===== src/rtl/cpu_controller.sv =====
// Multi-cycle control FSM for the simple RISC datapath: sequences register reads, A/B/C/status loads and write-back.
// Optional build macro CPU_CTRL_ILLEGAL_HALT_EN: an illegal instruction parks the FSM in HALT until reset.
//
// state    | meaning
// ---------+--------------------------------------------------------------
// WAIT     | idle, waiting=1, accepts start and latches opcode/op
// DECODE   | classify latched opcode/op, pick the instruction path
// GET_A    | read Rn into datapath A
// GET_B    | read Rm into datapath B
// ALU      | run the ALU, load C (or status for CMP)
// WR_REG   | write C back to Rd
// WR_IMM   | write sximm8 back to Rn
// HALT     | (macro only) illegal instruction seen, exited only by reset
module cpu_controller (
    input  logic       i_clk,
    input  logic       i_rst_n,
    input  logic       i_start,
    input  logic [2:0] i_opcode,
    input  logic [1:0] i_op,
    output logic       o_waiting,
    output logic [1:0] o_reg_sel,
    output logic       o_load_a,
    output logic       o_load_b,
    output logic       o_load_c,
    output logic       o_load_s,
    output logic       o_asel,
    output logic       o_bsel,
    output logic [1:0] o_wb_sel,
    output logic       o_w_en,
    output logic [1:0] o_alu_op,
    output logic       o_illegal
);

    typedef enum logic [2:0] {
        S_WAIT,
        S_DECODE,
        S_GET_A,
        S_GET_B,
        S_ALU,
        S_WR_REG,
        S_WR_IMM
`ifdef CPU_CTRL_ILLEGAL_HALT_EN
        , S_HALT
`endif
    } state_t;

    localparam logic [2:0] OPC_MOV = 3'b110;
    localparam logic [2:0] OPC_ALU = 3'b101;

    localparam logic [1:0] SEL_RM = 2'b00;
    localparam logic [1:0] SEL_RD = 2'b01;
    localparam logic [1:0] SEL_RN = 2'b10;

    state_t     r_state;
    state_t     w_next;
    logic [2:0] r_opcode;
    logic [1:0] r_op;
    logic       r_ill_pulse;

    logic w_mov_imm;
    logic w_mov_reg;
    logic w_alu;
    logic w_cmp;
    logic w_mvn;
    logic w_legal;
    logic w_need_a;

    assign w_mov_imm = (r_opcode == OPC_MOV) && (r_op == 2'b10);
    assign w_mov_reg = (r_opcode == OPC_MOV) && (r_op == 2'b00);
    assign w_alu     = (r_opcode == OPC_ALU);
    assign w_cmp     = w_alu && (r_op == 2'b01);
    assign w_mvn     = w_alu && (r_op == 2'b11);
    assign w_legal   = w_mov_imm || w_mov_reg || w_alu;
    assign w_need_a  = w_alu && !w_mvn;

    // Fields are captured only on the accepting edge so later decoder changes cannot disturb a running instruction.
    always_ff @(posedge i_clk) begin
        if (!i_rst_n) begin
            r_state     <= S_WAIT;
            r_opcode    <= 3'b000;
            r_op        <= 2'b00;
            r_ill_pulse <= 1'b0;
        end else begin
            r_state     <= w_next;
            r_ill_pulse <= (r_state == S_DECODE) && !w_legal;
            if ((r_state == S_WAIT) && i_start) begin
                r_opcode <= i_opcode;
                r_op     <= i_op;
            end
        end
    end

    always_comb begin
        w_next    = r_state;
        o_waiting = 1'b0;
        o_reg_sel = SEL_RM;
        o_load_a  = 1'b0;
        o_load_b  = 1'b0;
        o_load_c  = 1'b0;
        o_load_s  = 1'b0;
        o_asel    = 1'b0;
        o_bsel    = 1'b0;
        o_wb_sel  = 2'b00;
        o_w_en    = 1'b0;
        o_alu_op  = 2'b00;
        o_illegal = 1'b0;

        case (r_state)
            S_WAIT: begin
                o_waiting = 1'b1;
                o_illegal = r_ill_pulse;
                if (i_start) begin
                    w_next = S_DECODE;
                end
            end
            S_DECODE: begin
                if (w_mov_imm) begin
                    w_next = S_WR_IMM;
                end else if (w_need_a) begin
                    w_next = S_GET_A;
                end else if (w_legal) begin
                    w_next = S_GET_B;
                end else begin
`ifdef CPU_CTRL_ILLEGAL_HALT_EN
                    w_next = S_HALT;
`else
                    w_next = S_WAIT;
`endif
                end
            end
            S_GET_A: begin
                o_reg_sel = SEL_RN;
                o_load_a  = 1'b1;
                w_next    = S_GET_B;
            end
            S_GET_B: begin
                o_reg_sel = SEL_RM;
                o_load_b  = 1'b1;
                w_next    = S_ALU;
            end
            S_ALU: begin
                // MOV reg is a pass-through: zero + B with an ADD.
                o_alu_op = w_mov_reg ? 2'b00 : r_op;
                o_asel   = w_mov_reg || w_mvn;
                o_load_s = w_cmp;
                o_load_c = !w_cmp;
                w_next   = w_cmp ? S_WAIT : S_WR_REG;
            end
            S_WR_REG: begin
                o_reg_sel = SEL_RD;
                o_wb_sel  = 2'b00;
                o_w_en    = 1'b1;
                w_next    = S_WAIT;
            end
            S_WR_IMM: begin
                o_reg_sel = SEL_RN;
                o_wb_sel  = 2'b10;
                o_w_en    = 1'b1;
                w_next    = S_WAIT;
            end
`ifdef CPU_CTRL_ILLEGAL_HALT_EN
            S_HALT: begin
                o_illegal = 1'b1;
                w_next    = S_HALT;
            end
`endif
            default: begin
                w_next = S_WAIT;
            end
        endcase
    end

endmodule


===== config.mk =====
export PLATFORM = asap7
export DESIGN_NAME = cpu_controller
export DESIGN_NICKNAME = d
export VERILOG_FILES = /design/src/rtl/cpu_controller.sv
export SDC_FILE = /design/constraint.sdc
export NUM_CORES = 1
export LEC_CHECK = 0
export ABC_AREA = 0
export BUFFER_PORTS_ARGS = -buffer_cell BUFx2_ASAP7_75t_R
export CAP_MARGIN = 20
export CORE_UTILIZATION = 52
export CORNER = WC
export DETAILED_ROUTE_END_ITERATION = 10
export PLACE_DENSITY = 0.93
export SYNTH_ARGS = -nofsm -noshare
export SYNTH_HDL_FRONTEND = slang
export SYNTH_SLANG_ARGS = --single-unit

===== constraint.sdc =====
# times in ps, capacitances in fF
create_clock -name i_clk -period 560 [get_ports i_clk]
set_input_delay 84 -clock i_clk [delete_from_list [all_inputs] [get_ports i_clk]]
set_output_delay 84 -clock i_clk [all_outputs]
set_load 0.5 [all_outputs]

=== After elaboration in Yosys (flattened, before gate mapping) ===
Index checks and enable logic that the tools add are counted.

* Add/sub/neg operators: 0
* Multipliers: 0
* Div/mod/pow operators: 0
* $lt $le $gt $ge: 0
* Eq/ne operators: 12
* Shift operators: 0
* Multiplexer cells: 18
* Bitwise gates (word level): 0
* Reduce and logical (&&, ||, !) cells: 17

{| class="wikitable"
|+ Operator list
! kind !! number
|-
| == test 3 bit (second input constant) || 5
|-
| case mux 3 bit (5 select lines) || 1
|-
| 2-to-1 mux 2 bit || 5
|-
| 2-to-1 mux 3 bit || 3
|-
| 2-to-1 mux 1 bit || 8
|-
| logical AND 1 bit || 7
|-
| == test 3 x 2 -> 1 bit (second input constant) || 2
|-
| == test 2 bit (second input constant) || 2
|-
| case mux 2 bit (2 select lines) || 1
|-
| OR reduction 2 bit || 2
|-
| == test 3 x 1 -> 1 bit (second input constant) || 1
|-
| zero test 1 bit || 3
|-
| zero test 3 bit || 1
|-
| logical OR 1 bit || 3
|-
| == test 2 x 1 -> 1 bit (second input constant) || 1
|-
| zero test 2 bit || 1
|-
| inequality test 2 bit (second input constant) || 1
|}

* Bits in registers: 9
* Bits in latches: 0
* Bits in writable memories: 0
* ROM bits: 0
* Input port bits: 8
* Output and inout port bits: 15
* Word-level logic and storage cells: 51
* Memories: 0

=== Logic depth before layout (Yosys ltp) ===
Gate-level depths: netlist of run 1.

* Depth after elaboration: 8
* Mapped depth: 5

=== Worst setup path after synthesis of run 1 ===
No wires, ideal clock.

* Path kind: flip-flop to output port
* From: register r_opcode[1]
* To: output o_load_c
* Arrival time: 248.9 ps
* Required time: 476.0 ps
* Path slack: 227.1 ps
* Stages on the path, launching flop included: 5
* Path buffers: 1
* Cells stage by stage: DFFHQNx1 > INVx2 > OR5x1 > AND4x2 > BUFx6f

* Word-level cells in the longest chain between the ends: 4

{| class="wikitable"
|+ RTL lines
! what !! RTL line !! source
|-
| start, declared || 56 || <nowiki>logic [2:0] r_opcode;</nowiki>
|-
| start signal, assigned || 87 || <nowiki>r_opcode <= i_opcode;</nowiki>
|-
| == test 3 bit || 70 || <nowiki>assign w_alu = (r_opcode == OPC_ALU);</nowiki>
|-
| logical AND 1 bit || 71 || <nowiki>assign w_cmp = w_alu && (r_op == 2'b01);</nowiki>
|-
| zero test 1 bit || 146 || <nowiki>o_load_c = !w_cmp;</nowiki>
|-
| 2-to-1 mux 1 bit || 108 || <nowiki>case (r_state)</nowiki>
|-
| end, declared || 24 || <nowiki>output logic o_load_c,</nowiki>
|}

Every way passes these cells.

=== Worst setup path after layout of run 1 ===
* From: register r_state[1]
* To: output o_asel

* Word-level cells in the longest chain between the ends: 2

{| class="wikitable"
|+ RTL lines
! what !! RTL line !! source
|-
| start, declared || 54 || <nowiki>state_t r_state;</nowiki>
|-
| start signal, assigned || 84 || <nowiki>r_state <= w_next;</nowiki>
|-
| == test 3 bit || 108 ||
|-
| 2-to-1 mux 1 bit || 108 ||
|-
| end, declared || 26 || <nowiki>output logic o_asel,</nowiki>
|}

Every way passes these cells.

==> summary.md, run 1 <==
| Metric | Value |
|---|---|
| Status | `completed` |
| Crit end category | `output port` |
| Drt initial violations | `10` |
| Pleak | `132.6 nW` |
| CTS clk-pin slew, worst paths | `roughly 29 ps` |
| Peak Freq | `2270 MHz` |
| GRT overflow | `0` |
| Min-Delay Path Class | `in -> reg` |
| Layout Skew | `4.452 ps` |
| RSZ-0062 raised after global routing | `false` |
| Routed Antenna Nets | `0` |
| # DRC | `0` |
| Die area | `36.01 sq um` |
| Initial core utilization | `~56%` |
| Register area share after synthesis | `31.52%` |
| IO Count | `23` |
| Routed WL | `156 microns` |
| Net Sw Frac | `27.20%` |
| Yosys top cell by area | `DFFHQNx1` |
| Skew-Pair Late Insertion Delay | `59 ps` |
| Worst path depth | `5` |
| Vias in the first global route | `643` |
| Maximum number of pins on one net before global-route repair | `9` |
| CTS H-Tree Depth | `1` |
| Worst hold stages | `3` |
| Final setup violation count | `0` |
| CP bufs+invs | `2` |
| Comb power frac | `19.4%` |
| Final core occ | `between 60% and 70%` |
| Layout area overhead | `21.19%` |
| Hold_buf cts | `0` |
| CP Class | `reg -> out` |
| Slew Viols, Final | `0` |
| Worst-case clock buffer depth | `2` |
| Crit-path max cell delay | `103 ps` |
| Via density | `between 5 and 6` |
| Clock power frac | `31.4%` |
| Crit start category | `flop` |
| Top-area cell type share of the netlist area | `31.52%` |
| Clock sink total | `9` |
| Buffers added on ports | `20` |
| Fin nets | `97` |
| CTS Buf Count | `3` |
| Clock tree root driver cell | `BUFx2` |
| Core Box Area | `14.90 sq um` |
| Seq pwr share | `49.2%` |
| DP HPWL | `130.8 microns` |
| Synthesized area | `8.325 sq um` |
| Diodes inserted | `0` |
| Synth cell types | `20` |
| Synth top area cells | `DFFHQNx1 32%, OA21x2 9.8%, OA211x2 8.4%` |
| # rows | `14` |
| Cells after Synth | `73` |
| Maximum vdd drop | `0.7570 mV` |
| Worst Path Required | `476 ps` |
| Die Height | `6.001 microns` |
| CTS tree | `built` |
| Fin Setup TNS | `0 ps` |
| Post-CTS Setup Bufs | `0` |
| Drt pass-1 iters | `2` |
| Slew HR | `71.44%` |
| CTS resizes | `0` |
| Share of layout cells above drive strength 1 | `52.27%` |
| Final Hold Vio Count | `0` |
| Gr usage total | `5.674%` |
| Worst reg2reg path depth | `4` |
| Die width | `6.001 microns` |
| Fillers | `81` |
| Via count | `~650` |
| Clock period minus worst slack | `440.5 ps` |
| Wire length per cell | `1.345 microns` |
| Net Sw Power | `0.000009583 W` |
| First-pass GRT wire length | `246 microns` |
| Final period util | `78.65%` |
| Critical path, cell by cell | `INVx1 > OR3x1 > NOR2x1 > OA21x2 > BUFx2` |
| Register area | `2.624 sq um` |
| Slew @ Worst Pin | `between 90 and 100 ps` |
| Multi-input gate area | `4.403 sq um` |
| MaxCap Viol Count | `0` |
| Crit path DAT | `356 ps` |
| Ys Warns | `1` |
| P per Cell Area | `~3500 mW/mm^2` |
| GPL Wtd Cong | `0.5085` |
| Flops & latches, synth | `9` |
| Slowest-stage cell, CP | `DFFHQNx1` |
| P_int | `0.00002552 W` |
| Synthesized area per cell | `0.1140 sq um` |
| Critical path's top delay family | `flip-flops` |
| Worst Path Max Fanout | `6` |
==> metal layers <==
metal / GRT usage, % / vias to the layer above / routed length (microns)
M7: 0 / - / 0
M1: - / 272 / -
M3: 11.52 / 36 / 77
M5: 3.598 / 0 / 9
M6: 0 / 0 / 0
M2: 8.645 / 327 / 50
M4: 4.222 / 13 / 19
==> metrics by stage <==
| stage | instances | hold slack (ps) | worst slack (ps) | total power [W] | cell area [sq um] |
|---|---|---|---|---|---|
| final | 116 | 71.61 | 119.5 | 0.00003523 | 10.09 |
| after global routing | 116 | 70.17 | 106.2 | 0.00003608 | 10.09 |
| after CTS | 116 | 73.17 | 119.1 | 0.00003511 | 10.09 |
| after detailed placement | 112 | 140.0 | 186.4 | 0.00002462 | 9.798 |
| after global placement | 112 | 138.3 | 196.3 | 0.00002456 | 9.798 |
| after floorplan | 74 | 94.87 | 227.1 | 0.00002405 | 8.369 |
==> cell families (layout without fill, tap and decap cells) <==
family / count (synthesis) / after routing / synth area share, %
other cells: 1 / 2 / 0.5254
simple gates: 24 / 24 / 26.80
flops: 9 / 9 / 31.52
compound gates: 20 / 20 / 26.09
buf+inv: 19 / 33 / 15.06
==> cell usage after synthesis <==
library cell  instances
DFFHQNx1              9
BUFx2                 8
INVx1                 8
OA21x2                8
AND3x1                7
NOR2x1                6
OA211x2               6
AO21x1                5
AND4x2                3
AND2x2                2
NAND2x1               2
AND4x1                1
BUFx4f                1
BUFx6f                1
INVx2                 1
OA31x2                1
OR2x2                 1
OR3x1                 1
OR5x1                 1
TIELOx1               1
==> flip-flops by register name, summed over array words and instances, names as in the netlist <==
name	cells
r_opcode	3
r_state	3
r_op	2
r_ill_pulse	1
==> worst min-delay path, stage by stage <==
cell and delay [ps]:
BUFx2 33, NAND2x1 22, NOR2x1 14
==> path summary, 6_finish.rpt <==
check | from | to | slack [ps]
hold reg to reg | r_opcode[2] | r_ill_pulse | 140
setup reg to reg | r_state[2] | r_state[2] | 234
setup / recovery | r_state[1] | o_asel | 120
hold / removal | i_rst_n | r_ill_pulse | 72
==> cell type report <==
cell class                      instances  area share, %
Multi-Input combinational cell         44          43.64
Sequential cell                         9          26.01
Timing Repair Buffer                   20          14.45
Tap cell                               28          8.092
Inverter                                9          4.046
Clock buffer                            4          2.890
Tie cell                                2         0.8670
==> power by group through the flow <==
stage               Sequential (W)  Clock [W]  Combinational [W]
floorplan                0.0000177          0         0.00000634
global placement         0.0000178          0         0.00000675
detailed placement       0.0000178          0         0.00000679
CTS                      0.0000173  0.0000110         0.00000681
global route             0.0000174  0.0000115         0.00000716
finish                   0.0000173  0.0000110         0.00000685
==> cells in the final DEF, fill, tap and decap left out, types with 2 or more instances in the layout <==
master	count
AND4x2	3
BUFx2	24
OA211x2	6
INVx1	8
TIELOx1	2
OA21x2	8
NOR2x1	6
NAND2x1	2
AND3x1	7
AND2x2	2
DFFHQNx1	9
AO21x1	5
Power figures use the tool's default switching activity.
==> run 2, diff against run 1 <==
CORE_UTILIZATION = 44   (was 52)
PLACE_DENSITY = 0.85   (was 0.93)
clock period = 385 ps   (was 560 ps; I/O delays follow)
==> run 2 against run 1 <==
Net effect:
- total power up 48%
- flip-flop and latch count is the same
- clock power up 41%
- die area grew 12%
- design area increased by 8.1%
- global-route usage decreased by 0.60 points
- register-to-register slack got worse by 160 ps
- critical path depth fell by 2
- worst hold slack got worse by 23 ps
- setup slack worse by 110 ps
- via count rose by 7.9%
- non-clock buffer count increased by 8
==> summary.md, run 2 (same netlist as run 1, synthesis figures left out) <==
| Metric | Value |
|---|---|
| Status | `completed` |
| Crit path DAT | `318 ps` |
| Peak Freq | `2660 MHz` |
| Via count | `699` |
| Vias in the first global route | `609` |
| Wire length per cell | `1.270 microns` |
| Worst Path Max Fanout | `5` |
| CP Class | `reg -> out` |
| Crit end category | `output port` |
| Slew Viols, Final | `0` |
| Clock period minus worst slack | `between 300 and 400 ps` |
| Die width | `6.349 microns` |
| IO Count | `23` |
| Routed WL | `160 microns` |
| Clock sink total | `9` |
| Most frequent cells in the layout | `31 x BUFx2, 9 x DFFHQNx1, 8 x OA21x2` |
| # DRC | `0` |
| Fin nets | `about 110` |
| Worst-case clock buffer depth | `2` |
| Commonest non-fill, non-tap cell in the layout | `BUFx2` |
| DP HPWL | `roughly 130 microns` |
| Die Height | `6.349 microns` |
| Via density | `5.548` |
| Worst Path Required | `327 ps` |
| CTS H-Tree Depth | `1` |
| Biggest regs | `r_opcode (3), r_state (3), r_op (2)` |
| Fillers | `92` |
| Buffers added on ports | `20` |
| CTS Buf Count | `3` |
| CTS clk-pin slew, worst paths | `27 ps` |
| Routed Antenna Nets | `0` |
| Drt initial violations | `0` |
| Final Hold Vio Count | `0` |
| Layout area overhead | `31.00%` |
| Crit start category | `flop` |
| Final setup violation count | `0` |
| Pleak | `146.7 nW` |
| MaxCap Viol Count | `0` |
| Gr usage total | `5.078%` |
| Clock tree root driver cell | `BUFx2` |
| Share of layout cells above drive strength 1 | `60.42%` |
| Drt pass-1 iters | `1` |
| Final period util | `97.65%` |
| RSZ-0062 raised after global routing | `false` |
| First-pass GRT wire length | `256 microns` |
| P per Cell Area | `approximately 4800 mW/mm^2` |
| Fin Setup TNS | `0 ps` |
| Diodes inserted | `0` |
| Layout Skew | `3.119 ps` |
| # rows | `15` |
| Final hold slack | `49.07 ps` |
| CTS tree | `built` |
| Min-Delay Path Class | `in -> reg` |
| Slew HR | `78.08%` |
| Core Box Area | `17.50 sq um` |
| Die area | `40.31 sq um` |
| Slew @ Worst Pin | `about 70 ps` |
| Maximum vdd drop | `1.464 mV` |
| GRT overflow | `0` |
| Maximum number of pins on one net before global-route repair | `9` |
| Skew-Pair Late Insertion Delay | `56 ps` |
| GPL Wtd Cong | `0.4984` |
| Initial core utilization | `47.58%` |
run 2: power breakdown:
part           switching (W)  internal, W  leakage [nW]
Combinational     0.00000538   0.00000644           118
Clock             0.00000738   0.00000816          3.77
Sequential        0.00000113    0.0000237          24.7
Total              0.0000139    0.0000383           147
run 2: per-stage QoR:
| step | instance area (sq um) | total power (W) | setup slack (ps) | std cells | utilization [%] |
|---|---|---|---|---|---|
| 2_1_floorplan | 8.369 | 0.00003492 | 77.68 | 74 | - |
| 3_3_place_gp | 10.00 | 0.00003594 | 61.14 | 116 | 57.17 |
| 3_5_place_dp | 10.00 | 0.00003614 | 52.24 | 116 | 57.17 |
| 4_1_cts | 10.53 | 0.00005166 | 2.253 | 123 | 60.17 |
| 5_1_grt | 10.91 | 0.00005392 | 0.2719 | 126 | 62.33 |
| 6_report | 10.91 | 0.00005229 | 9.042 | 126 | 62.33 |
run 2: worst paths after layout:
path                     from     endpoint  slack, ps  cells past startpoint
hold / removal        i_op[0]      r_op[0]         49                      2
setup reg to reg   r_state[2]   r_state[2]         70                      4
hold reg to reg   r_opcode[2]  r_ill_pulse        139                      3
setup / recovery      r_op[0]     o_load_c          9                      3
run 2: repair_timing:
action                     4_1_cts  5_1_grt
setup buffers                    3        3
hold buffers                     0        0
setup endpoints to repair        3        3
pin swaps                        0        2
resized for setup                1        5
run 2: worst max-delay path, stage by stage, from the launching register on:
cell	delay [ps]
DFFHQNx1	99
OR5x1	93
AND4x2	41
BUFx2	29
run 2: area by class of cell:
type / count / area, sq um / share of cell area (%)
multi-input cells: 44 / 4.534 / 41.58
tie cells: 2 / 0.08748 / 0.8021
well taps: 30 / 0.8748 / 8.021
repair buffers: 28 / 2.056 / 18.85
inverters: 9 / 0.4374 / 4.011
clock buffers: 4 / 0.2916 / 2.674
flip-flops and latches: 9 / 2.624 / 24.06
run 2: routing by layer:
layer / up-vias / wire [microns] / global-route usage, %
M1: 288 / - / -
M2: 365 / 67 / 10.53
M3: 37 / 74 / 9.539
M4: 9 / 13 / 2.680
M5: 0 / 4 / 2.213
M6: 0 / 0 / 0
M7: - / 0 / 0
==> run 3, diff against run 2 <==
MAX_ROUTING_LAYER = M5   (was not set)
==> run 3 against run 2 <==
Net effect:
- design area increased by 1.5%
- setup slack got worse by 3.8 ps
- total power decreased by 0.14%
- clock power about the same
- flip-flop and latch count unchanged
- first-iteration DRC count unchanged
- final cell count increased by 0.79%
- maximum frequency decreased by 1.0%
- sequential power about the same
- worst hold slack got worse by 1.4 ps
- core utilization increased by 0.92 points
- count of clock-buffer cells in the layout unchanged
- critical path type unchanged
- highest routed layer unchanged
==> summary.md, run 3 (same netlist as run 1, synthesis figures left out) <==
| Metric | Value |
|---|---|
| Skew-Pair Late Insertion Delay | `58 ps` |
| Peak Freq | `2633 MHz` |
| Via density | `approximately 5.7` |
| Core Box Area | `17.50 sq um` |
| Initial core utilization | `47.58%` |
| Crit start category | `flop` |
| Post-place setup slack | `around 53 ps` |
| Gr usage total | `6.446%` |
| GPL Wtd Cong | `0.5535` |
| CTS tree | `built` |
| Fin nets | `106` |
| Clock tree root driver cell | `BUFx2` |
| Worst Path Required | `approximately 330 ps` |
| Critical path, cell by cell | `OR5x1 > AND4x2 > BUFx3` |
| Worst-case clock buffer depth | `2` |
| Slowest-stage cell, CP | `DFFHQNx1` |
| CTS Buf Count | `3` |
| IO Count | `23` |
| Final Hold Vio Count | `0` |
| Commonest non-fill, non-tap cell in the layout | `BUFx2` |
| Biggest regs | `r_opcode (3), r_state (3), r_op (2)` |
| Slew HR | `about 78%` |
| Share of layout cells above drive strength 1 | `a little over 60%` |
| Crit path DAT | `322 ps` |
| Routed Antenna Nets | `0` |
| Worst path depth | `3` |
| # DRC | `0` |
| DR top layer | `M5` |
| First-pass GRT wire length | `254 microns` |
| R2R Setup Slk | `75 ps` |
| Capture point of the worst path | `o_load_c` |
| Vias in the first global route | `approximately 630` |
| Final period util | `98.64%` |
| Maximum vdd drop | `1.412 mV` |
| Buffers added on ports | `20` |
| Die width | `6.349 microns` |
| Most frequent cells in the layout | `30 x BUFx2, 9 x DFFHQNx1, 8 x OA21x2` |
| CP Class | `reg -> out` |
| Worst Path Max Fanout | `5` |
| Routed wl M4 | `~15 microns` |
| Clock sink total | `9` |
| Hold_buf cts | `0` |
| Final setup violation count | `0` |
| CTS H-Tree Depth | `1` |
| Setup slack after layout | `~5.3 ps` |
| Pleak | `153.6 nW` |
| Critical path's top delay family | `simple AND/OR/NAND/NOR gates` |
| CTS clk-pin slew, worst paths | `27 ps` |
| GRT overflow | `0` |
| Die Height | `6.349 microns` |
| DP HPWL | `~130 microns` |
| WL M3 | `approximately 74 microns` |
| Total power | `0.00005222 W` |
| Crit-path max cell delay | `103 ps` |
| CP bufs+invs | `1` |
| Routed WL | `160 microns` |
| Drt pass-1 iters | `1` |
| Clock period minus worst slack | `379.7 ps` |
| Maximum number of pins on one net before global-route repair | `9` |
| Worst r2r src | `r_op[0]` |
| Die area | `40.31 sq um` |
| # rows | `15` |
| Crit end category | `output port` |
| MaxCap Viol Count | `0` |
| Layout Skew | `~3.4 ps` |
| Diodes inserted | `0` |
| Slew @ Worst Pin | `slightly below 70 ps` |
| Status | `completed` |
| P per Cell Area | `4719 mW/mm^2` |
| Min-Delay Path Class | `in -> reg` |
| Drt initial violations | `0` |
| DRT M2 WL | `66 microns` |
| Wire length per cell | `1.260 microns` |
| Slew Viols, Final | `0` |
| RSZ-0062 raised after global routing | `true` |
| Reg2reg end | `r_state[2]` |
| Via count | `718` |
| CP Launch Point | `r_op[0]` |
| Worst reg2reg path depth | `4` |
| Layout area overhead | `32.93%` |
-- run 3: layout make-up --
| type | instances | area [sq um] |
|---|---|---|
| fillers | 93 | 6.430 |
| multi-input cells | 44 | 4.534 |
| flip-flops and latches | 9 | 2.624 |
| repair buffers | 29 | 2.216 |
| well taps | 30 | 0.8748 |
| inverters | 9 | 0.4374 |
| clock buffers | 4 | 0.2916 |
| tie cells | 2 | 0.08748 |
-- run 3: report_power, final --
| part | leakage, nW | total [W] | internal [W] | switching [W] |
|---|---|---|---|---|
| Combinational | 125 | 0.0000116 | 0.00000629 | 0.00000523 |
| Clock | 3.77 | 0.0000157 | 0.00000816 | 0.00000756 |
| Sequential | 24.7 | 0.0000249 | 0.0000237 | 0.00000118 |
-- run 3: worst min-delay path by stage --
stage          startpoint     endpoint  slack, ps  depth (start not counted)
2_1_floorplan     i_rst_n  r_ill_pulse         69                          2
3_3_place_gp      i_rst_n  r_ill_pulse        112                          3
3_5_place_dp      i_op[0]      r_op[0]        114                          2
4_1_cts           i_op[0]      r_op[0]         47                          2
5_1_grt           i_op[0]      r_op[0]         44                          2
6_report          i_op[0]      r_op[0]         48                          2
-- run 3: layer usage --
metal | GRT usage [%] | vias up
M1 | - | 290
M3 | 9.304 | 55
M2 | 11.07 | 363
M7 | - | -
M5 | 2.213 | 0
M4 | 1.649 | 10
M6 | - | 0
-- run 3: what timing repair did --
action                     CTS  global route
setup endpoints to repair    3             3
pin swaps                    0             2
gates resized for setup      1             6
setup buffers                4             3
-- run 3: worst register-to-register path: stages, from the launching register on --
cell and delay (ps):
DFFHQNx1 102, OR5x1 61, AND4x2 59, BUFx2 30, OA31x2 39
-- run 3: metrics by stage --
| step | instances | util [%] | area (sq um) | TNS, ps | hold slack [ps] |
|---|---|---|---|---|---|
| final | 127 | 63.25 | 11.07 | 0 | 47.69 |
| after global routing | 127 | 63.25 | 11.07 | -1.582 | 43.86 |
| after CTS | 124 | 60.58 | 10.60 | 0 | 47.47 |
| after detailed placement | 116 | 57.17 | 10.00 | 0 | 113.8 |
| after global placement | 116 | 57.17 | 10.00 | 0 | 112.2 |
| after floorplan | 74 | - | 8.369 | 0 | 68.62 |
